File: config.mk
export PLATFORM = ihp-sg13g2
export DESIGN_NAME = instr_fetch_flat
export DESIGN_NICKNAME = d
export VERILOG_FILES = /design/src/rtl/instr_fetch_if.sv /design/src/rtl/instr_fetch.sv /design/src/flat_wrapper.sv
export SDC_FILE = /design/constraint.sdc
export NUM_CORES = 1
export LEC_CHECK = 0
export BUFFER_PORTS_ARGS = -buffer_cell sg13g2_buf_4
export CAP_MARGIN = 20
export CORE_MARGIN = 20
export CORE_UTILIZATION = 63
export CTS_BUF_LIST = sg13g2_buf_2
export DETAILED_ROUTE_END_ITERATION = 7
export GPL_ROUTABILITY_DRIVEN = 1
export PLACE_DENSITY = 0.95
export SYNTH_ARGS = -nofsm -noshare
export SYNTH_HDL_FRONTEND = slang
export SYNTH_SLANG_ARGS = --single-unit
File: constraint.sdc
create_clock -name clk -period 2.85 [get_ports clk]
set_clock_uncertainty 0.15 [all_clocks]
set_input_delay 0.285 -clock clk [delete_from_list [all_inputs] [get_ports clk]]
set_output_delay 0.285 -clock clk [all_outputs]
set_load 0.01 [all_outputs]
File: src/rtl/instr_fetch_if.sv
// ----------------------------------------------------------------------------
// instr_fetch_if
// Instruction-memory request/response channel between the fetch stage and
// instruction memory.
//
// Signals:
//   imem_req_valid_out  fetch -> mem   request valid
//   imem_req_addr_out   fetch -> mem   word-aligned fetch address
//   imem_req_ready_in   mem -> fetch   memory accepts the request this cycle
//   imem_resp_valid_in  mem -> fetch   response data valid
//   imem_resp_data_in   mem -> fetch   instruction word
//
// Modports: master (fetch stage), slave (instruction memory).
// ----------------------------------------------------------------------------
interface instr_fetch_if;
    logic        imem_req_valid_out;
    logic [31:0] imem_req_addr_out;
    logic        imem_req_ready_in;
    logic        imem_resp_valid_in;
    logic [31:0] imem_resp_data_in;

    modport master (
        output imem_req_valid_out,
        output imem_req_addr_out,
        input  imem_req_ready_in,
        input  imem_resp_valid_in,
        input  imem_resp_data_in
    );

    modport slave (
        input  imem_req_valid_out,
        input  imem_req_addr_out,
        output imem_req_ready_in,
        output imem_resp_valid_in,
        output imem_resp_data_in
    );
endinterface

File: src/rtl/instr_fetch.sv
// ----------------------------------------------------------------------------
// instr_fetch
// Instruction fetch stage. Holds the PC, issues one word request at a time to
// instruction memory, and presents registered (address, word, valid) to decode.
// A one-entry skid buffer absorbs a response that arrives while decode holds.
// A jump redirects the PC and squashes any in-flight or buffered fetch.
//
// Ports:
//   clk                 clock, rising edge
//   rst                 synchronous reset, active-high
//   if_jump_en_in       redirect request
//   if_jump_addr_in     redirect target, bits [1:0] ignored
//   if_hold_in          decode stall; decode outputs frozen while high
//   imem                instr_fetch_if.master request/response channel
//   if_instr_addr_out   address of presented instruction
//   if_instr_out        presented instruction word
//   if_instr_valid_out  presented instruction valid
//
// Optional build macro IF_PERF_CNT_EN adds:
//   if_perf_fetch_cnt_out  instructions delivered to decode (wrapping)
//   if_perf_stall_cnt_out  cycles with hold=1 and valid=1 (wrapping)
// ----------------------------------------------------------------------------
module instr_fetch #(
    parameter logic [31:0] RESET_PC = 32'h0000_0000
) (
    input  logic                 clk,
    input  logic                 rst,
    input  logic                 if_jump_en_in,
    input  logic [31:0]          if_jump_addr_in,
    input  logic                 if_hold_in,
    instr_fetch_if.master        imem,
    output logic [31:0]          if_instr_addr_out,
    output logic [31:0]          if_instr_out,
    output logic                 if_instr_valid_out
`ifdef IF_PERF_CNT_EN
    ,
    output logic [31:0]          if_perf_fetch_cnt_out,
    output logic [31:0]          if_perf_stall_cnt_out
`endif
);

    localparam logic [1:0] S_REQ  = 2'd0;  // request asserted
    localparam logic [1:0] S_WAIT = 2'd1;  // one request outstanding
    localparam logic [1:0] S_FULL = 2'd2;  // skid buffer holds an instruction

    logic [1:0]  state_q, state_d;
    logic [31:0] pc_q, pc_d;
    logic [31:0] pc_inflight_q, pc_inflight_d;
    logic        kill_q, kill_d;
    logic [31:0] buf_addr_q, buf_addr_d;
    logic [31:0] buf_data_q, buf_data_d;
    logic [31:0] out_addr_d, out_instr_d;
    logic        out_valid_d;
    logic        deliver;

    logic unused_jump_lsb;
    assign unused_jump_lsb = ^if_jump_addr_in[1:0];

    assign imem.imem_req_valid_out = (state_q == S_REQ) && !rst;
    assign imem.imem_req_addr_out  = pc_q;

    always_comb begin
        state_d       = state_q;
        pc_d          = pc_q;
        pc_inflight_d = pc_inflight_q;
        kill_d        = kill_q;
        buf_addr_d    = buf_addr_q;
        buf_data_d    = buf_data_q;
        out_addr_d    = if_instr_addr_out;
        out_instr_d   = if_instr_out;
        out_valid_d   = if_instr_valid_out;
        deliver       = 1'b0;

        // Without hold, the output defaults to a bubble unless refilled below.
        if (!if_hold_in) begin
            out_valid_d = 1'b0;
        end

        if (if_jump_en_in) begin
            pc_d        = {if_jump_addr_in[31:2], 2'b00};
            out_valid_d = 1'b0;
            // A request still in flight after this edge must have its
            // response discarded.
            if (((state_q == S_WAIT) && !imem.imem_resp_valid_in) ||
                ((state_q == S_REQ) && imem.imem_req_ready_in)) begin
                state_d = S_WAIT;
                kill_d  = 1'b1;
            end else begin
                state_d = S_REQ;
                kill_d  = 1'b0;
            end
        end else begin
            unique case (state_q)
                S_REQ: begin
                    if (imem.imem_req_ready_in) begin
                        pc_inflight_d = pc_q;
                        state_d       = S_WAIT;
                    end
                end
                S_WAIT: begin
                    if (imem.imem_resp_valid_in) begin
                        state_d = S_REQ;
                        if (kill_q) begin
                            kill_d = 1'b0;
                        end else begin
                            pc_d = pc_inflight_q + 32'd4;
                            if (!if_hold_in) begin
                                out_addr_d  = pc_inflight_q;
                                out_instr_d = imem.imem_resp_data_in;
                                out_valid_d = 1'b1;
                                deliver     = 1'b1;
                            end else begin
                                buf_addr_d = pc_inflight_q;
                                buf_data_d = imem.imem_resp_data_in;
                                state_d    = S_FULL;
                            end
                        end
                    end
                end
                S_FULL: begin
                    if (!if_hold_in) begin
                        out_addr_d  = buf_addr_q;
                        out_instr_d = buf_data_q;
                        out_valid_d = 1'b1;
                        deliver     = 1'b1;
                        state_d     = S_REQ;
                    end
                end
                default: state_d = S_REQ;
            endcase
        end
    end

    always_ff @(posedge clk) begin
        if (rst) begin
            state_q            <= S_REQ;
            pc_q               <= RESET_PC;
            pc_inflight_q      <= 32'd0;
            kill_q             <= 1'b0;
            buf_addr_q         <= 32'd0;
            buf_data_q         <= 32'd0;
            if_instr_addr_out  <= 32'd0;
            if_instr_out       <= 32'd0;
            if_instr_valid_out <= 1'b0;
        end else begin
            state_q            <= state_d;
            pc_q               <= pc_d;
            pc_inflight_q      <= pc_inflight_d;
            kill_q             <= kill_d;
            buf_addr_q         <= buf_addr_d;
            buf_data_q         <= buf_data_d;
            if_instr_addr_out  <= out_addr_d;
            if_instr_out       <= out_instr_d;
            if_instr_valid_out <= out_valid_d;
        end
    end

`ifdef IF_PERF_CNT_EN
    logic [31:0] fetch_cnt_q;
    logic [31:0] stall_cnt_q;

    always_ff @(posedge clk) begin
        if (rst) begin
            fetch_cnt_q <= 32'd0;
            stall_cnt_q <= 32'd0;
        end else begin
            if (deliver) begin
                fetch_cnt_q <= fetch_cnt_q + 32'd1;
            end
            if (if_hold_in && if_instr_valid_out) begin
                stall_cnt_q <= stall_cnt_q + 32'd1;
            end
        end
    end

    assign if_perf_fetch_cnt_out = fetch_cnt_q;
    assign if_perf_stall_cnt_out = stall_cnt_q;
`else
    logic unused_deliver;
    assign unused_deliver = deliver;
`endif

endmodule

File: src/flat_wrapper.sv
// flat-port wrapper written by rule: the top's interface ports become plain ports
module instr_fetch_flat 
#(
    parameter logic [31:0] RESET_PC = 32'h0000_0000
)
  (clk, rst, if_jump_en_in, if_jump_addr_in, if_hold_in, if_instr_addr_out, if_instr_out, if_instr_valid_out, imem_imem_req_valid_out, imem_imem_req_addr_out, imem_imem_req_ready_in, imem_imem_resp_valid_in, imem_imem_resp_data_in);
  instr_fetch_if imem_i ();
  input  logic clk;
  input  logic rst;
  input  logic if_jump_en_in;
  input  logic [31:0] if_jump_addr_in;
  input  logic if_hold_in;
  output logic [31:0] if_instr_addr_out;
  output logic [31:0] if_instr_out;
  output logic if_instr_valid_out;
  output wire logic [$bits(imem_i.imem_req_valid_out)-1:0] imem_imem_req_valid_out;
  output wire logic [$bits(imem_i.imem_req_addr_out)-1:0] imem_imem_req_addr_out;
  input wire logic [$bits(imem_i.imem_req_ready_in)-1:0] imem_imem_req_ready_in;
  input wire logic [$bits(imem_i.imem_resp_valid_in)-1:0] imem_imem_resp_valid_in;
  input wire logic [$bits(imem_i.imem_resp_data_in)-1:0] imem_imem_resp_data_in;
  assign imem_imem_req_valid_out = imem_i.imem_req_valid_out;
  assign imem_imem_req_addr_out = imem_i.imem_req_addr_out;
  assign imem_i.imem_req_ready_in = imem_imem_req_ready_in;
  assign imem_i.imem_resp_valid_in = imem_imem_resp_valid_in;
  assign imem_i.imem_resp_data_in = imem_imem_resp_data_in;
  instr_fetch #(.RESET_PC(RESET_PC)) u_core (.clk(clk), .rst(rst), .if_jump_en_in(if_jump_en_in), .if_jump_addr_in(if_jump_addr_in), .if_hold_in(if_hold_in), .imem(imem_i), .if_instr_addr_out(if_instr_addr_out), .if_instr_out(if_instr_out), .if_instr_valid_out(if_instr_valid_out));
endmodule
==> results.md <==
- Grt Metal2 use: approximately 36%
- Largest delay contributor family on the critical path: buffers and inverters
- Buffers plus inverters on the worst setup path: 5
- Vias: a little over 9000
- R2r endpoint: u_core.imem.imem_req_addr_out[28]
- Die width: roughly 210 um
- Routed wl Metal4: ~3.1 mm
- Final Setup Violations: 0
- Number of diodes: 0
- Hold EP: u_core.buf_data_q[18]
- FF+latch count, synth: approximately 200
- CTS HTree Levels: 5
- Final WS setup: slightly below 900 ps
- Mux contribution to synthesized area: 7.01%
- FP Rows: 44
- Worst VDD drop: roughly 0.0053 V
- Hold Vio Cnt, Final: 0
- RSZ-0062 raised after global routing: false
- R2r startpoint: u_core.pc_inflight_q[2]
- Full die area: approximately 44000 um^2
- Cell Area, Placed: between 20000 and 25000 um^2
- Sinks on the clock net: between 150 and 200
- Wire per inst: approximately 27 um
- Pwr Density: ~220 nW/um^2
- I/O pin count: between 150 and 200
- Post-CTS Resized: 0
- Post-Route WL: approximately 42 mm
- Worst-Margin Slew: between 600 and 700 ps
- Worst reg-to-reg path cell count: 8
- Worst path max stage delay: 380 ps
- Syn Inst Count: roughly 1100
- CP most frequent cell: buf_1
- Max Cap Viol: 0
- Pins Over Slew Limit: 0
- Nets: 1632
- GRT Resource Usage Total: 12.5%
- Prevailing post-synth register cell: dfrbpq_1
- Simple-Gate Fraction of Synth Area: 22.5%
- Clk root buf: buf_2
- Reg clk slew, reported paths: ~70 ps
- Share of layout cells above drive strength 1: between 10% and 20%
- Register area share after synthesis: ~52%
- Metal2 WL: ~24 mm
- Hold Crit Depth: 2
- Filler instances: ~1100
- Drt first pass iters: 5
- Total congestion overflow: 0
- Synth Warn #: 1
- Final period util: a little over two thirds
- Critical path's slowest cell: dlygate4sd3_1
- Max Freq: 504 MHz
- Most common cell after layout, fill and taps aside: nand2_1
- # hold bufs at CTS: between 60 and 70
- Chip height: approximately 210 um
- CTS Buf Count: 49
- DR iter-0 viols: between 700 and 800
- Max Buffers Root-to-Sink: 3
- Worst setup EP type: flop
- Hold Path Origin: u_core.buf_data_q[18]
- Residual DRC count: 0
- # Taps: 0
- Commonest non-fill, non-tap cells in the layout: nand2_1, dfrbpq_1, tiehi
- Post-Syn Area: approximately 18000 um^2
- Top Usage Layer GRT: Metal2
- Yosys cell types: 36
- Worst-path fanout max: 8
- Slew margin rel.: 75.6%
- Vias in the first global route: between 8000 and 9000
- Setup TNS after final layout: 0 ps
- Initial core utilization: between 60% and 70%
- Finished layout cell area: roughly 23000 um^2
- Metal3 GRT Util: around 16%
- Global-route wire length before repair: around 64 mm
- CTS tree: built
- Post-CTS Setup Repair Bufs: 0
- CP Cell Sequence: dlygate4sd3_1 > buf_4 > nand3b_1 > or2_1 > a21oi_2 > buf_1 > buf_1 > buf_1 > nor2_1 > nor3_1
- Final ANT Viol Nets: 0
- Min Tclk post-route: roughly 2000 ps
- P&R area growth vs syn: 26.1%
- IO Port Bufs: around 170
- Vias/cell: 5.89
- Kind of critical path: in -> reg
- Detail Placement HPWL: approximately 29 mm
- Max-fanout violation count: 1
- Initial antenna violation count: 0
- CP Launch Type: primary input
- Outcome: complete, but fails checks
- Compound-gate portion of the synthesized area: 8.43%
- Pin count of the biggest net entering global routing: 17
- Placer Congestion: approximately 0.53
- Core ar.: around 28000 um^2
- Main combinational cell family by area after synthesis: simple AND/OR/NAND/NOR gates
- WP data arrival: between 2000 and 2500 ps
- Xor/xnor share of the synthesized area: under 10%
- Violated checks: fanout limit
- Metal4 usage: less than 1%
- Mean post-synth cell area: 17.0 um^2
- R2R Setup Slk: slightly below 900 ps
- Worst skew pair latency: approximately 460 ps
- Metal3 Wirelength: about 15 mm
- Place WS: 876 ps
- Min-delay worst type: reg -> reg
- Static Leak: ~490 nW
- Worst EP required: 2990 ps
[logic make-up after synthesis]
| family | count (synthesis) |
|---|---|
| buffers and inverters | 118 |
| other | 1 |
| AOI/OAI and AO/OA | 164 |
| DFF | 196 |
| xor gates and xnor gates | 26 |
| and+or+nand+nor | 507 |
| muxes | 71 |
[worst min-delay path: stages (launching register included)]
cell	delay, ps
dfrbpq_1	190
nand2_1	30
a21oi_1	50
[layout make-up]
type                       count  area, um^2  share of cell area (%)
tie                          196        1420                    6.13
clock inverter                 4        21.8                  0.0938
inverter                       9        49.0                   0.211
sequential                   196        9600                    41.4
timing repair buffer         342        4310                    18.6
clock buffer                  49         445                    1.92
multi-input combinational    768        7360                    31.7
[where the power goes]
part | switching [W] | internal [W]
Combinational | 0.000206 | 0.000214
Sequential | 0.0000369 | 0.00376
Clock | 0.000642 | 0.000346
Total | 0.000885 | 0.00432
[per-stage QoR]
stage	power [W]	utilization [%]	hold slack, ps	cells
2_1_floorplan	0.00406	-	127	1278
3_3_place_gp	0.00420	76.3	135	1442
3_5_place_dp	0.00421	76.3	140	1442
4_1_cts	0.00516	81.8	6.59	1563
5_1_grt	0.00534	81.9	139	1564
6_report	0.00520	81.9	156	1564
[flip-flops by register name, indices dropped and copies added, names as in the netlist]
signal                         cells
u_core.buf_addr_q                 32
u_core.pc_inflight_q              32
u_core.buf_data_q                 32
u_core.imem.imem_req_addr_out     32
u_core.state_q                     2
u_core.if_instr_out               32
u_core.kill_q                      1
u_core.if_instr_addr_out          32
u_core.if_instr_valid_out          1
[cells in the mapped netlist, drive strengths merged (3+ instances only)]
library cell  number  area share [%]
a21o               6            0.41
a21oi            105             5.2
a22oi             20             1.2
and2               4            0.20
buf              109             7.5
dfrbpq           196              52
inv                9            0.27
mux2              71             7.0
nand2            212             8.4
nand2b             6            0.30
nand3              4            0.20
nand3b             3            0.21
nand4              8            0.47
nor2             133             5.3
nor2b             22             1.1
nor3              80             4.3
nor4               6            0.53
o21ai             33             1.6
or2               22             1.1
xnor2             21             1.7
xor2               5            0.39
[how the worst max path moves through the flow]
stage	slack, ps	startpoint	end	cells after the start
5_1_grt	720	u_core.pc_inflight_q[2]	u_core.imem.imem_req_addr_out[23]	8
3_5_place_dp	880	imem_imem_resp_valid_in	u_core.if_instr_out[9]	9
2_1_floorplan	1470	u_core.pc_inflight_q[4]	u_core.imem.imem_req_addr_out[18]	8
6_report	870	imem_imem_resp_valid_in	u_core.if_instr_out[8]	10
3_3_place_gp	970	u_core.pc_inflight_q[2]	u_core.imem.imem_req_addr_out[28]	8
4_1_cts	910	u_core.state_q[0]	u_core.if_instr_out[26]	7
[routing by layer]
metal / part of all wire (%) / up-vias
Metal1: - / 4497
Metal2: 56 / 4272
Metal3: 36 / 441
Metal4: 7.5 / 4
Metal5: 0.052 / -
Power figures use the tool's default switching activity.
